==> config.mk <==
export PLATFORM = ihp-sg13g2
export DESIGN_NAME = bb_frame_sequencer
export DESIGN_NICKNAME = d
export VERILOG_FILES = /design/src/rtl/bb_desc_pkg.sv /design/src/rtl/bb_kbch_lut.sv /design/src/rtl/bb_frame_sequencer.sv
export SDC_FILE = /design/constraint.sdc
export NUM_CORES = 1
export LEC_CHECK = 0
export BUFFER_PORTS_ARGS = -buffer_cell sg13g2_buf_4
export CAP_MARGIN = 15
export CORE_MARGIN = 20
export CORE_UTILIZATION = 58
export CTS_CLUSTER_DIAMETER = 150
export CTS_CLUSTER_SIZE = 6
export DETAILED_ROUTE_END_ITERATION = 7
export GPL_TIMING_DRIVEN = 0
export MAX_ROUTING_LAYER = Metal4
export PLACE_DENSITY = 0.87
export SLEW_MARGIN = 20
export SYNTH_ARGS = -nofsm -noshare
export SYNTH_HDL_FRONTEND = slang
export SYNTH_HIERARCHICAL = 1
export SYNTH_SLANG_ARGS = --single-unit
export TNS_END_PERCENT = 5
==> constraint.sdc <==
create_clock -name clk -period 2.52 [get_ports clk]
set_clock_uncertainty 0.15 [all_clocks]
set_input_delay 0.378 -clock clk [delete_from_list [all_inputs] [get_ports clk]]
set_output_delay 0.378 -clock clk [all_outputs]
set_load 0.01 [all_outputs]
==> src/rtl/bb_desc_pkg.sv <==
// ---------------------------------------------------------------------------
// bb_desc_pkg
// Shared definitions for the BBFRAME front end of the descrambler:
//   - sequencer state encoding (IDLE / RUN / GAP)
//   - DVB-S2 code rate index constants
//   - K_BCH tables for normal and short FECFRAMEs
//   - KBCH_INVALID sentinel used where a MODCOD does not exist
// ---------------------------------------------------------------------------
package bb_desc_pkg;

  typedef enum logic [1:0] {
    ST_IDLE = 2'd0,
    ST_RUN  = 2'd1,
    ST_GAP  = 2'd2
  } seq_state_e;

  // Code rate indices as presented on cfg_rate
  localparam logic [3:0] RATE_1_4  = 4'd0;
  localparam logic [3:0] RATE_1_3  = 4'd1;
  localparam logic [3:0] RATE_2_5  = 4'd2;
  localparam logic [3:0] RATE_1_2  = 4'd3;
  localparam logic [3:0] RATE_3_5  = 4'd4;
  localparam logic [3:0] RATE_2_3  = 4'd5;
  localparam logic [3:0] RATE_3_4  = 4'd6;
  localparam logic [3:0] RATE_4_5  = 4'd7;
  localparam logic [3:0] RATE_5_6  = 4'd8;
  localparam logic [3:0] RATE_8_9  = 4'd9;
  localparam logic [3:0] RATE_9_10 = 4'd10;
  localparam logic [3:0] RATE_MAX  = RATE_9_10;

  // A K_BCH of zero never describes a real frame, so it doubles as "no entry".
  localparam logic [15:0] KBCH_INVALID = 16'd0;

  // Smallest frame the sequencer can close (SOF beat plus one more bit).
  localparam logic [15:0] KBCH_MIN = 16'd2;

  // Tables are indexed by rate; entry 0 is the rightmost element.
  localparam logic [10:0][15:0] KBCH_NORMAL = {
    16'd58192, 16'd57472, 16'd53840, 16'd51648, 16'd48408, 16'd43040,
    16'd38688, 16'd32208, 16'd25728, 16'd21408, 16'd16008
  };

  // Short frames have no 9/10 code, hence the sentinel in the top slot.
  localparam logic [10:0][15:0] KBCH_SHORT = {
    KBCH_INVALID, 16'd14232, 16'd13152, 16'd12432, 16'd11712, 16'd10632,
    16'd9552,     16'd7032,  16'd6312,  16'd5232,  16'd3072
  };

endpackage

==> src/rtl/bb_kbch_lut.sv <==
// ---------------------------------------------------------------------------
// bb_kbch_lut
// Combinational K_BCH lookup from FECFRAME size and code rate.
// Ports:
//   frame_short  in   0 = normal FECFRAME, 1 = short
//   rate         in   code rate index 0..10
//   kbch         out  K_BCH, KBCH_INVALID when the MODCOD does not exist
//   valid        out  1 when kbch names a real MODCOD
// ---------------------------------------------------------------------------
module bb_kbch_lut
  import bb_desc_pkg::*;
(
  input  logic        frame_short,
  input  logic [3:0]  rate,
  output logic [15:0] kbch,
  output logic        valid
);

  always_comb begin
    kbch = KBCH_INVALID;
    if (rate <= RATE_MAX) begin
      kbch = frame_short ? KBCH_SHORT[rate] : KBCH_NORMAL[rate];
    end
    // Out-of-range rates and short 9/10 both land on the sentinel.
    valid = (kbch != KBCH_INVALID);
  end

endmodule

==> src/rtl/bb_frame_sequencer.sv <==
// ---------------------------------------------------------------------------
// bb_frame_sequencer
// Frame-level controller in front of the BB descrambler. Takes a bit-serial
// BBFRAME stream with an SOF marker, resolves K_BCH at SOF (lookup or test
// override), forwards bits with a one-cycle re-seed pulse on the first bit,
// closes the frame after exactly K_BCH bits and then holds off upstream for
// GAP_CYCLES cycles.
// Ports:
//   clk, rst                 clock / async active-high reset
//   s_bit, s_valid, s_sof    upstream beat, SOF qualified by s_valid
//   s_ready                  low only during the inter-frame gap
//   cfg_frame_short/rate     MODCOD used for the K_BCH lookup
//   cfg_override_en/kbch     test override of K_BCH
//   d_bit, d_valid           registered bit stream to the descrambler
//   d_kbch                   K_BCH of the current frame
//   d_frame_start            PRBS re-seed, with the first d_valid of a frame
//   frame_done               with the last d_valid of a frame
//   frame_cnt                completed frames, wrapping
//   err_modcod, err_trunc    bad config at SOF / SOF inside a frame
//   busy                     not idle
// ---------------------------------------------------------------------------
module bb_frame_sequencer
  import bb_desc_pkg::*;
#(
  parameter int GAP_CYCLES = 2,
  parameter int CNT_W      = 16
) (
  input  logic             clk,
  input  logic             rst,
  input  logic             s_bit,
  input  logic             s_valid,
  input  logic             s_sof,
  output logic             s_ready,
  input  logic             cfg_frame_short,
  input  logic [3:0]       cfg_rate,
  input  logic             cfg_override_en,
  input  logic [15:0]      cfg_override_kbch,
  output logic             d_bit,
  output logic             d_valid,
  output logic [15:0]      d_kbch,
  output logic             d_frame_start,
  output logic             frame_done,
  output logic [CNT_W-1:0] frame_cnt,
  output logic             err_modcod,
  output logic             err_trunc,
  output logic             busy
);

  localparam int GAP_W = $clog2(GAP_CYCLES + 1);

  seq_state_e        state, state_n;
  logic [CNT_W-1:0]  cnt, cnt_n;
  logic [GAP_W-1:0]  gap, gap_n;
  logic [15:0]       kbch_n;
  logic [CNT_W-1:0]  fcnt_n;
  logic              d_bit_n, d_valid_n, start_n, done_n, errm_n, errt_n;

  logic [15:0]       lut_kbch;
  logic              lut_valid;
  logic [15:0]       sof_kbch;
  logic              sof_ok;
  logic              accept;
  logic              take_sof;
  logic [CNT_W-1:0]  cnt_inc;
  logic [CNT_W-1:0]  kbch_cmp;

  bb_kbch_lut u_lut (
    .frame_short (cfg_frame_short),
    .rate        (cfg_rate),
    .kbch        (lut_kbch),
    .valid       (lut_valid)
  );

  // Config resolution happens every cycle but is only consumed on an SOF,
  // which is what makes mid-frame config changes harmless.
  assign sof_kbch = cfg_override_en ? cfg_override_kbch : lut_kbch;
  assign sof_ok   = cfg_override_en ? (cfg_override_kbch >= KBCH_MIN) : lut_valid;

  assign s_ready  = (state != ST_GAP);
  assign busy     = (state != ST_IDLE);
  assign accept   = s_valid & s_ready;
  assign cnt_inc  = cnt + CNT_W'(1);
  assign kbch_cmp = CNT_W'(d_kbch);

  always_comb begin
    state_n   = state;
    cnt_n     = cnt;
    gap_n     = gap;
    kbch_n    = d_kbch;
    fcnt_n    = frame_cnt;
    d_bit_n   = 1'b0;
    d_valid_n = 1'b0;
    start_n   = 1'b0;
    done_n    = 1'b0;
    errm_n    = 1'b0;
    errt_n    = 1'b0;
    take_sof  = 1'b0;

    case (state)
      ST_IDLE: begin
        // Non-SOF beats in IDLE are consumed and dropped.
        if (accept && s_sof) take_sof = 1'b1;
      end
      ST_RUN: begin
        if (accept) begin
          if (s_sof) begin
            // Truncated frame: report it, then restart from this beat.
            errt_n   = 1'b1;
            take_sof = 1'b1;
          end else begin
            d_valid_n = 1'b1;
            d_bit_n   = s_bit;
            cnt_n     = cnt_inc;
            if (cnt_inc == kbch_cmp) begin
              done_n  = 1'b1;
              fcnt_n  = frame_cnt + CNT_W'(1);
              gap_n   = GAP_W'(GAP_CYCLES);
              state_n = ST_GAP;
            end
          end
        end
      end
      ST_GAP: begin
        // s_ready is low for exactly GAP_CYCLES cycles.
        if (gap == GAP_W'(1)) begin
          gap_n   = '0;
          state_n = ST_IDLE;
        end else begin
          gap_n = gap - GAP_W'(1);
        end
      end
      default: state_n = ST_IDLE;
    endcase

    if (take_sof) begin
      if (sof_ok) begin
        kbch_n    = sof_kbch;
        d_valid_n = 1'b1;
        d_bit_n   = s_bit;
        start_n   = 1'b1;
        cnt_n     = CNT_W'(1);
        state_n   = ST_RUN;
      end else begin
        errm_n  = 1'b1;
        state_n = ST_IDLE;
      end
    end
  end

  always_ff @(posedge clk or posedge rst) begin
    if (rst) begin
      state         <= ST_IDLE;
      cnt           <= '0;
      gap           <= '0;
      d_kbch        <= '0;
      frame_cnt     <= '0;
      d_bit         <= 1'b0;
      d_valid       <= 1'b0;
      d_frame_start <= 1'b0;
      frame_done    <= 1'b0;
      err_modcod    <= 1'b0;
      err_trunc     <= 1'b0;
    end else begin
      state         <= state_n;
      cnt           <= cnt_n;
      gap           <= gap_n;
      d_kbch        <= kbch_n;
      frame_cnt     <= fcnt_n;
      d_bit         <= d_bit_n;
      d_valid       <= d_valid_n;
      d_frame_start <= start_n;
      frame_done    <= done_n;
      err_modcod    <= errm_n;
      err_trunc     <= errt_n;
    end
  end

endmodule
### Word-level counts from Yosys, hierarchy flattened

Memories as Yosys holds them, arrays and structs flattened.
Index checks and enable logic that the tools add are counted.
Widths: inputs -> output; s select.

* flip-flop bits (word level): 58
* bits in latches: 0
* bits in writable memories: 0
* bits in read-only memories: 512
* input port bits: 27
* output and inout bits: 40
* word-level logic and storage cells: 86
* memories kept: 2

Memories
* (no name shown): depth 16, width 16, rd ports 1, clocked after memory_dff 0, write ports 0, line bb_kbch_lut.sv:22 `kbch = frame_short ? KBCH_SHORT[rate] : KBCH_NORMAL[rate];`
* (no name shown): depth 16, width 16, rd ports 1, clocked after memory_dff 0, write ports 0, line bb_kbch_lut.sv:22

* $add $sub $neg: 3
* $mul: 0
* divide/modulo/power cells: 0
* magnitude comparators: 3
* equal/unequal tests: 13
* shifts and indexed selects: 0
* multiplexer cells: 43
* bitwise gates (word level): 2
* reductions and logical operators: 9

Operator list (count)
* $mux 16: 10
* $add 16x1->16 const B: 2
* $mux 1: 24
* $eq 16x16->1: 1
* $ge 16x2->1 const B: 1
* $reduce_bool 16->1: 1
* $mux 2: 6
* $ne 3x3->1 const B: 4
* $ne 2x2->1 const B: 5
* $reduce_and 4->1: 2
* $pmux 2 s3: 1
* $lt 4x5->1 const B: 1
* $reduce_and 5->1: 1
* $eq 2x1->1 const B: 2
* $le 4x4->1 const B: 1
* $pmux 2 s2: 1
* $reduce_bool 2->1: 2
* $eq 2x2->1 const B: 1
* $logic_not 2->1: 1
* $pmux 1 s2: 1
* $reduce_and 2->1: 1
* $sub 2x1->2 const B: 1
* $and 1x1->1: 1
* $logic_and 1x1->1: 1
* $not 1->1: 1

### Longest topological paths before layout

Gate-level depths: netlist of run 1.

* word-level depth: 8
* depth in mapped cells: 11
* gate-level depth less buffers: 8

### Hierarchy

Netlist of run 1, hierarchy kept.

Modules (own cells, without submodules)
* bb_frame_sequencer: times used 1, cells an instance 355, area an instance 5777.0 um2, seq. area each 2841.4 um2
* bb_kbch_lut: times used 1, cells an instance 103, area an instance 1150.3 um2, seq. area each 0.0 um2

### Worst setup path after synthesis of run 1

Ideal clock, no wire load.

* kind: reg-to-reg
* start point: register cnt[2]
* end point: register frame_cnt[12]
* library setup time: 0.124 ns
* arrival time: 1.477 ns
* data required time: 2.246 ns
* setup slack: 0.770 ns
* cell stages (with the launch flop): 11
* path buffers: 3
* period minus slack after synthesis: 1.750 ns
* cells stage by stage: dfrbpq_1 nand4_1 buf_4 nor3_1 mux2_1 a221oi_1 nand4_1 buf_4 buf_8 nor2_2 xor2_1

* longest elaborated chain between the ends: 3

RTL lines
* start: declaration: line bb_frame_sequencer.sv:52 `logic [CNT_W-1:0] cnt, cnt_n;`
* start signal: assignment: line bb_frame_sequencer.sv:165 `cnt <= cnt_n;`
* $add 16x1->16: line bb_frame_sequencer.sv:82 `assign cnt_inc = cnt + CNT_W'(1);`
* $eq 16x16->1: line bb_frame_sequencer.sv:114 `if (cnt_inc == kbch_cmp) begin`
* $reduce_and 4->1 (no source line)
* end signal: assignment: line bb_frame_sequencer.sv:168 `frame_cnt <= fcnt_n;`
* end: declaration: line bb_frame_sequencer.sv:43 `output logic [CNT_W-1:0] frame_cnt,`

No other way between the ends.
A chain may end at the register's enable or synchronous reset.

### Worst setup path in the final report of run 1

* start point: register cnt[0]
* end point: register frame_cnt[11]

The elaborated chain is that of the path after synthesis.

==> results.toml, run 1 <==
[synthesis]
synthTopCellsByArea = "dfrbpq_1 (41%), o21ai_1 (6.9%), xnor2_1 (4.8%), a21oi_1 (4.6%), nand2_1 (4.2%)"
synth_ff_type = "dfrbpq_1"
synth_common_cells = "dfrbpq_1 (58), o21ai_1 (53), nand2_1 (40)"
synth_xor_area_frac = 0.0775
synth_top_area_share = 0.410
synthMostInstantiatedCell = "dfrbpq_1"
yosysSeqAreaShare = 0.410
synth_comb_area_leader = "simple AND/OR/NAND/NOR gates"
synth_cells = 458
ys_ff_latch = 58
synthMuxAreaShare = 0.0241
synth_cell_types = 37
yosys_warnings = 4
yosysTopAreaCell = "dfrbpq_1"
synth_compound_area_frac = 0.136
synth_simple_gate_area_share = 0.266
avgSynthCellArea_sq_um = 15.1
synth_area_sq_um = 6930

[setup_path]
cp.buffers_inverters = 8
rr_startpoint = "cnt[0]"
slowest_delay_ns = 0.22
cp_num_cells = 15
cp.required_ns = 2.57
endpoint_kind = "register"
cp_slowest_cell = "a221oi_1"
critical_path.top_delay_family = "buffers and inverters"
worstPathMaxFanout = 8
crit_chain = "buf_8, buf_2, nand4_1, buf_4, buf_2, nor3_2, mux2_1, a221oi_1, nand4_1, buf_4, buf_2, buf_8, buf_4, nor2_2, xor2_1"
crit_start = "cnt[0]"
crit_path_end = "frame_cnt[11]"
critical_path_class = "register to register"
crit_arrival_ns = 2.43
r2r-end = "frame_cnt[11]"
startpoint_type = "register"
reg2regPathDepth = 15
reg2reg_setup_slack_ns = 0.14

[run_status]
failed_checks = "fanout limit"
run_status = "finished, violations left"

[floorplan]
start_util = 0.601
die_h_um = 149
io-pin-count = 67
die_area_sq_um = 22300
die_w_um = 149
tap_cells = 0
rows = 28
fp.coreArea_sq_um = 11500

[finish]
stdcell_area_sq_um = 8550
nNetsFinal = 605
n_fill_cell = 499
final_util = 0.741
fin_cells = 582
drive_gt1_frac = 0.203
diodes = 0
area_growth_syn_to_layout_pct = 23.4
multiInputGateArea_sq_um = 3500
regArea_sq_um = 2840

[place]
dp_hpwl_um = 11800
io_buffers = 61
pre_cts_ws_ns = -0.116
dp_cells = 558
gp_congestion = 0.624
placed_cell_area_sq_um = 8100

[routing]
vias = 3803
metal2_length_um = 8290
firstDrtPassIters = 5
drt-total-wl_um = 15400
drc = 0
wl_per_cell_um = 26.5
drt-initial-drc-count = 347
ant_nets = 0
dr_wl_metal4_um = 1240
viasPerCell = 6.53
wl_metal3_um = 5890

[job]
cap_violations = 0

[min_path]
hold_class = "primary input to register"

[timing]
tightest_slew_ns = 0.314
slew_violations = 0
max-slew-margin-rel = 0.875
drv_fanout = 1
rsz0062_at_grt = "false"
worst_slack_ns = 0.142
finalSetupViolCount = 0
clock.fmax_ghz = 0.421
min_period_over_period = 0.943
finalHoldViolations = 0
finalWorstPathRequiredPeriod_ns = 2.38

[power]
power_mw = 2.55
leakage_nw = 255
powerDensity_nw_per_um2 = 299
ir_worst_vdd_mv = 3.67

[global_route]
track_usage = 0.133
grt_pass1_vias = 3673
grt_first_pass_wirelength_um = 23800
antenna_found_initial = 0
overflow = 0
grt_max_degree = 17

[clock_tree]
cts_tree = "done"
cts_sinks = 58
htreeDepth = 4
clk_path_buf_depth = 2
ctsHoldBuffers = 0
clkLatencyLatePin_ns = 0.33
cts_buffers = 17
cts_root_buf = "buf_4"
clkTransAtPathRegs_ns = 0.03
## layout by cell type (no fill, tap or decap), types with 19 or more instances in the layout
| cell type | count |
|---|---|
| a21oi_1 | 35 |
| buf_1 | 48 |
| buf_4 | 67 |
| buf_8 | 23 |
| dfrbpq_1 | 58 |
| inv_1 | 25 |
| nand2_1 | 40 |
| nand3_1 | 19 |
| nor2_1 | 37 |
| nor2b_1 | 26 |
| o21ai_1 | 53 |
| xnor2_1 | 23 |
## cells by family after synthesis
kind of cell / Yosys count
flops: 58
buf+inv: 50
xor+xnor: 37
compound gates: 99
simple gates: 204
other cells: 1
mux: 9
## worst min path at each step
stage,from,depth (start not counted),to,slack (ns)
2_1_floorplan,state[1],1,state[0],0.11
5_1_grt,s_bit,2,d_bit,0.02
6_report,s_bit,2,d_bit,0.05
3_5_place_dp,cnt[4],1,cnt[4],0.11
3_3_place_gp,frame_cnt[15],1,frame_cnt[15],0.12
4_1_cts,s_bit,2,d_bit,0.04
## what timing repair did
item	4_1_cts	5_1_grt
setup buffers	0	1
cloned	0	0
gates resized for setup	3	3
endpoints found under the hold margin	0	0
setup endpoints to repair	8	8
pin swaps	2	3
## worst reg2reg max path, stage delays in order (launching register included)
cell	delay (ns)
dfrbpq_1	0.19
buf_8	0.08
buf_2	0.10
nand4_1	0.11
buf_4	0.11
buf_2	0.12
nor3_2	0.16
mux2_1	0.20
a221oi_1	0.22
nand4_1	0.17
buf_4	0.12
buf_2	0.12
buf_8	0.10
buf_4	0.11
nor2_2	0.09
xor2_1	0.11
## flip-flops by register name, indices dropped and copies added, names as in the netlist
signal,flops
err_trunc,1
state,2
d_valid,1
cnt,16
err_modcod,1
d_bit,1
frame_done,1
d_frame_start,1
d_kbch,16
gap,2
frame_cnt,16
## metrics by stage
stage	hold WS (ns)	TNS, ns
after floorplan	0.106	0
after global placement	0.119	0
after detailed placement	0.109	-0.670
after CTS	0.0352	0
after global routing	0.0223	0
final	0.0484	0
## metal layers
layer | up-vias | track usage | share of wire
Metal5 | - | - | 0
Metal1 | 1849 | - | -
Metal3 | 231 | 0.129 | 0.38
Metal2 | 1723 | 0.268 | 0.54
Metal4 | 0 | 0.00442 | 0.080
## layout make-up
cell class,count,area share
repair buffers,99,0.137
clock inverters,6,0.00382
flip-flops and latches,58,0.332
plain buffers,30,0.0560
tie cells,3,0.00255
inverters,20,0.0129
clock buffers,17,0.0459
multi-input cells,349,0.409
## power breakdown
| part | total (mW) | switching [mW] | internal [mW] |
|---|---|---|---|
| clock | 0.759 | 0.275 | 0.484 |
| sequential | 1.39 | 0.0575 | 1.34 |
| combinational | 0.400 | 0.197 | 0.203 |
(Power assumes the default switching activity.)
==> run 2: changes to the inputs <==
--- a/config.mk
+++ b/config.mk
@@ -8,13 +8,14 @@
 export BUFFER_PORTS_ARGS = -buffer_cell sg13g2_buf_4
 export CAP_MARGIN = 15
 export CORE_MARGIN = 20
-export CORE_UTILIZATION = 58
+export CORE_UTILIZATION = 55
 export CTS_CLUSTER_DIAMETER = 150
 export CTS_CLUSTER_SIZE = 6
 export DETAILED_ROUTE_END_ITERATION = 7
 export GPL_TIMING_DRIVEN = 0
 export MAX_ROUTING_LAYER = Metal4
-export PLACE_DENSITY = 0.87
+export PLACE_DENSITY = 0.84
+export REMOVE_ABC_BUFFERS = 1
 export SLEW_MARGIN = 20
 export SYNTH_ARGS = -nofsm -noshare
 export SYNTH_HDL_FRONTEND = slang
==> run 2 against run 1 <==
The run still ends with fanout limit unresolved. Flip-flop and latch count stayed put. Core utilization decreased by 4.6 points. Total power is 1.9% lower. First-iteration DRC count decreased by 25%. Largest cell class unchanged.
==> results.toml, run 2 (same netlist as run 1, synthesis figures left out) <==
[finish]
stdcell_area_sq_um = 8220
area_growth_syn_to_layout_pct = 18.7
diodes = 0
multiInputGateArea_sq_um = 3500
final_common_cell = "buf_4"
largest_registers = "cnt: 16 flops, d_kbch: 16 flops, frame_cnt: 16 flops"
n_fill_cell = 558
drive_gt1_frac = 0.182
regArea_sq_um = 2840
final_cell_mix = "buf_4 (67), dfrbpq_1 (58), o21ai_1 (53), buf_1 (50), nand2_1 (40)"
nNetsFinal = 593

[global_route]
grt_first_pass_wirelength_um = 22500
overflow = 0
antenna_found_initial = 0
track_usage = 0.117
grt_max_degree = 17
grt_pass1_vias = 3493

[timing]
finalWorstPathRequiredPeriod_ns = 2.34
clock.fmax_ghz = 0.427
min_period_over_period = 0.930
slew_violations = 0
finalHoldViolations = 0
holdWs_ns = 0.0543
tightest_slew_ns = 0.281
rsz0062_at_grt = "false"
finalSetupViolCount = 0
drv_fanout = 1
max-slew-margin-rel = 0.888

[routing]
drc = 0
viasPerCell = 6.46
drt-initial-drc-count = 260
vias = 3683
drt-total-wl_um = 14500
firstDrtPassIters = 5
ant_nets = 0
wl_per_cell_um = 25.4

[setup_path]
endpoint_kind = "register"
cp.required_ns = 2.57
rr_startpoint = "cnt[1]"
critical_path_class = "register to register"
crit_start = "cnt[1]"
reg2reg_setup_slack_ns = 0.18
worstPathMaxFanout = 8
crit_arrival_ns = 2.39
startpoint_type = "register"

[floorplan]
die_w_um = 152
start_util = 0.585
die_area_sq_um = 23200
tap_cells = 0
rows = 28
io-pin-count = 67
die_h_um = 152
fp.coreArea_sq_um = 11800

[place]
gp_congestion = 0.647
placed_cell_area_sq_um = 7780
dp_hpwl_um = 11500
io_buffers = 66

[min_path]
hold_class = "primary input to register"
worstHoldStart = "s_bit"

[power]
ir_worst_vdd_mv = 4.76
leakage_nw = 285
powerDensity_nw_per_um2 = 305
power_mw = 2.51

[clock_tree]
clk_path_buf_depth = 2
htreeDepth = 4
cts_buffers = 17
clkTransAtPathRegs_ns = 0.03
cts_root_buf = "buf_4"
cts_tree = "done"
cts_sinks = 58
clkLatencyLatePin_ns = 0.33
ctsHoldBuffers = 0

[run_status]
failed_checks = "fanout limit"
run_status = "finished, violations left"

[job]
cap_violations = 0
==> run 2: cell types whose count changed in the layout (fill, tap and decap cells not counted), sizes merged <==
cell,before,now
buf,146,134
==> run 2: cell type report <==
| cell class | count | share of cell area |
|---|---|---|
| Timing Repair Buffer | 117 | 0.162 |
| Multi-Input combinational cell | 349 | 0.425 |
| Tie cell | 3 | 0.00265 |
| Clock inverter | 6 | 0.00397 |
| Sequential cell | 58 | 0.345 |
| Inverter | 20 | 0.0135 |
| Clock buffer | 17 | 0.0477 |
==> run 2: metrics by stage <==
| step | util | TNS, ns | cells | setup WS, ns |
|---|---|---|---|---|
| finish | 0.695 | 0 | 570 | 0.177 |
| global route | 0.695 | 0 | 570 | 0.00446 |
| CTS | 0.693 | 0 | 569 | 0.0584 |
| detailed placement | 0.658 | 0 | 546 | 0.0584 |
| global placement | 0.627 | -9.66 | 496 | -0.636 |
| floorplan | - | -0.151 | 430 | -0.0540 |
==> run 2: power by group <==
group          internal, mW  switching [mW]
sequential             1.34          0.0554
combinational         0.182           0.183
clock                 0.484           0.263
==> run 2: metal layers <==
layer	share of wire	vias to the layer above	wire [um]	track usage
Metal4	0.064	0	922	0.00393
Metal1	-	1829	-	-
Metal3	0.39	178	5660	0.111
Metal2	0.55	1676	7880	0.238
Metal5	0	-	0	-
==> run 2: worst paths after layout <==
| path | depth (start not counted) | end |
|---|---|---|
| worst max-delay path | 10 | frame_cnt[14] |
| worst min-delay path | 2 | d_bit |
| worst max register to register | 10 | frame_cnt[14] |
| worst min register to register | 1 | cnt[4] |
| max in group asynchronous | 5 | state[0] |
| min in group asynchronous | 3 | d_frame_start |
==> run 2: critical path, stage by stage, from the launching register on <==
cell	delay (ns)
dfrbpq_1	0.27
nand4_1	0.19
buf_1	0.20
nor3_2	0.17
mux2_1	0.20
a221oi_1	0.22
nand4_1	0.19
buf_1	0.17
buf_2	0.16
nor3_1	0.16
xor2_1	0.14
==> run 2: repair_timing <==
item	in CTS	in global routing
endpoints found under the setup margin	0	13
setup buffers	0	1
resized for setup	0	2
==> run 3: changes to the inputs <==
--- a/config.mk
+++ b/config.mk
@@ -12,13 +12,11 @@
 export CTS_CLUSTER_DIAMETER = 150
 export CTS_CLUSTER_SIZE = 6
 export DETAILED_ROUTE_END_ITERATION = 7
-export GPL_TIMING_DRIVEN = 0
 export MAX_ROUTING_LAYER = Metal4
-export PLACE_DENSITY = 0.84
+export PLACE_DENSITY = 0.8
 export REMOVE_ABC_BUFFERS = 1
 export SLEW_MARGIN = 20
 export SYNTH_ARGS = -nofsm -noshare
 export SYNTH_HDL_FRONTEND = slang
-export SYNTH_HIERARCHICAL = 1
 export SYNTH_SLANG_ARGS = --single-unit
 export TNS_END_PERCENT = 5
==> run 3 against run 2 <==
Largest cell class unchanged. Total power fell by 3.2%. Critical path depth fell by 2. Synthesized cell count fell by 1.1%. First-iteration DRC count fell by 15%. Sequential share of layout area rose by 1.3 points. Maximum frequency rose by 11%. The flow still finishes with violations (fanout limit). Sequential power barely moved. Design area fell by 3.6%. Worst hold slack got worse by 0.0016 ns. Global-route usage fell by 0.12 points.
==> results.toml, run 3 <==
[run_status]
run_status = "finished, violations left"
failed_checks = "fanout limit"

[routing]
viasPerCell = 6.38
ant_nets = 0
firstDrtPassIters = 4
vias = 3471
drt-initial-drc-count = 220
wl_per_cell_um = 24.6
drc = 0
drt-total-wl_um = 13400

[power]
power_mw = 2.43
leakage_nw = 281
powerDensity_nw_per_um2 = 306
ir_worst_vdd_mv = 2.83

[setup_path]
cp.required_ns = 2.57
cp_slowest_cell = "nand4_1"
startpoint_type = "register"
slowest_delay_ns = 0.30
cp.buffers_inverters = 0
endpoint_kind = "register"
path_common_cell = "nand4_1"
critical_path.top_delay_family = "simple AND/OR/NAND/NOR gates"
crit_arrival_ns = 2.16
worstPathMaxFanout = 8
critical_path_class = "register to register"
crit_chain = "nand4_1, xnor2_1, nand3_1, a221oi_1, nand4_1, nor3_2, nand4_1, xnor2_1"

[clock_tree]
cts_sinks = 58
ctsHoldBuffers = 0
cts_buffers = 17
post-cts-setup-buffers = 0
ctsResizeCount = 0
clkTransAtPathRegs_ns = 0.03
htreeDepth = 4
cts_root_buf = "buf_4"
clk_path_buf_depth = 2
cts_tree = "done"
clkLatencyLatePin_ns = 0.33

[finish]
stdcell_area_sq_um = 7930
area_growth_syn_to_layout_pct = 19.1
n_fill_cell = 558
final_common_cell = "buf_4"
drive_gt1_frac = 0.164
regArea_sq_um = 2840
final_util = 0.685
nNetsFinal = 567
fin_cells = 544
final_cell_mix = "buf_4 (67), dfrbpq_1 (58), o21ai_1 (50), nor2_1 (48), nand2_1 (44)"
multiInputGateArea_sq_um = 3310
diodes = 0
largest_registers = "cnt: 16 flops, d_kbch: 16 flops, frame_cnt: 16 flops"

[floorplan]
die_h_um = 150
die_w_um = 150
rows = 28
start_util = 0.575
die_area_sq_um = 22500
fp.coreArea_sq_um = 11600
io-pin-count = 67
tap_cells = 0

[timing]
rsz0062_at_grt = "false"
finalSetupViolCount = 0
drv_fanout = 1
min_period_over_period = 0.835
slew_violations = 0
clock.fmax_ghz = 0.475
setup_tns_ns = 0
finalWorstPathRequiredPeriod_ns = 2.10
tightest_slew_ns = 0.278
finalHoldViolations = 0
worst_slack_ns = 0.416
max-slew-margin-rel = 0.889
holdWs_ns = 0.0526

[synthesis]
synth_area_sq_um = 6660
synth_ff_type = "dfrbpq_1"
yosys_warnings = 1
avgSynthCellArea_sq_um = 14.7
synthMostInstantiatedCell = "dfrbpq_1"
synth_top_area_share = 0.427
yosysTopAreaCell = "dfrbpq_1"
ys_ff_latch = 58
synthTopCellsByArea = "dfrbpq_1 (43%), o21ai_1 (6.8%), nor2_1 (5.2%), xnor2_1 (5.2%), nand2_1 (4.8%)"
synth_common_cells = "dfrbpq_1 (58), o21ai_1 (50), nor2_1 (48)"
synth_cell_types = 34
synth_cells = 453
yosysSeqAreaShare = 0.427

[min_path]
hold_class = "primary input to register"

[global_route]
track_usage = 0.116
grt_pass1_vias = 3316
grt_max_degree = 17
overflow = 0
grt_first_pass_wirelength_um = 21100
antenna_found_initial = 0

[job]
cap_violations = 0

[place]
dp_hpwl_um = 10700
placed_cell_area_sq_um = 7510
io_buffers = 66
pre_cts_ws_ns = 0.426
dp_cells = 521
gp_congestion = 0.698
-- run 3: metal layers --
metal / wire, um / up-vias / track usage
Metal1: - / 1774 / -
Metal2: 7040 / 1543 / 0.223
Metal3: 5530 / 154 / 0.122
Metal4: 801 / 0 / 0
Metal5: 0 / - / -
-- run 3: logic make-up after synthesis --
group	synth area share
simple gates	0.264
compound gates	0.139
buf+inv	0.0760
flops	0.427
xor+xnor	0.0894
mux	0.00545
-- run 3: layout make-up --
| type | count | share of cell area |
|---|---|---|
| clock buffer | 17 | 0.0494 |
| clock inverter | 6 | 0.00412 |
| inverter | 30 | 0.0208 |
| multi-input combinational | 335 | 0.417 |
| sequential | 58 | 0.358 |
| timing repair buffer | 98 | 0.150 |
-- run 3: worst paths after layout --
path | start | cells after the start | end | slack (ns)
min in group asynchronous | rst | 2 | cnt[3] | 0.22
hold / removal | s_bit | 2 | d_bit | 0.05
max in group asynchronous | rst | 4 | cnt[8] | 1.45
setup / recovery | cnt[9] | 8 | frame_cnt[14] | 0.42
hold reg to reg | frame_cnt[15] | 1 | frame_cnt[15] | 0.14
setup reg to reg | cnt[9] | 8 | frame_cnt[14] | 0.42
-- run 3: power breakdown --
| group | total (mW) | switching [mW] | internal, mW |
|---|---|---|---|
| combinational | 0.313 | 0.163 | 0.151 |
| clock | 0.754 | 0.270 | 0.484 |
| sequential | 1.36 | 0.0473 | 1.31 |
-- run 3: worst register-to-register path: cells and delay by family (launching register included) --
kind             cells  stage delay [ns]
AO/OA/AOI/OAI        1             0.16
XOR/XNOR             2             0.26
flip-flops           1             0.27
AND/OR/NAND/NOR      5             1.13
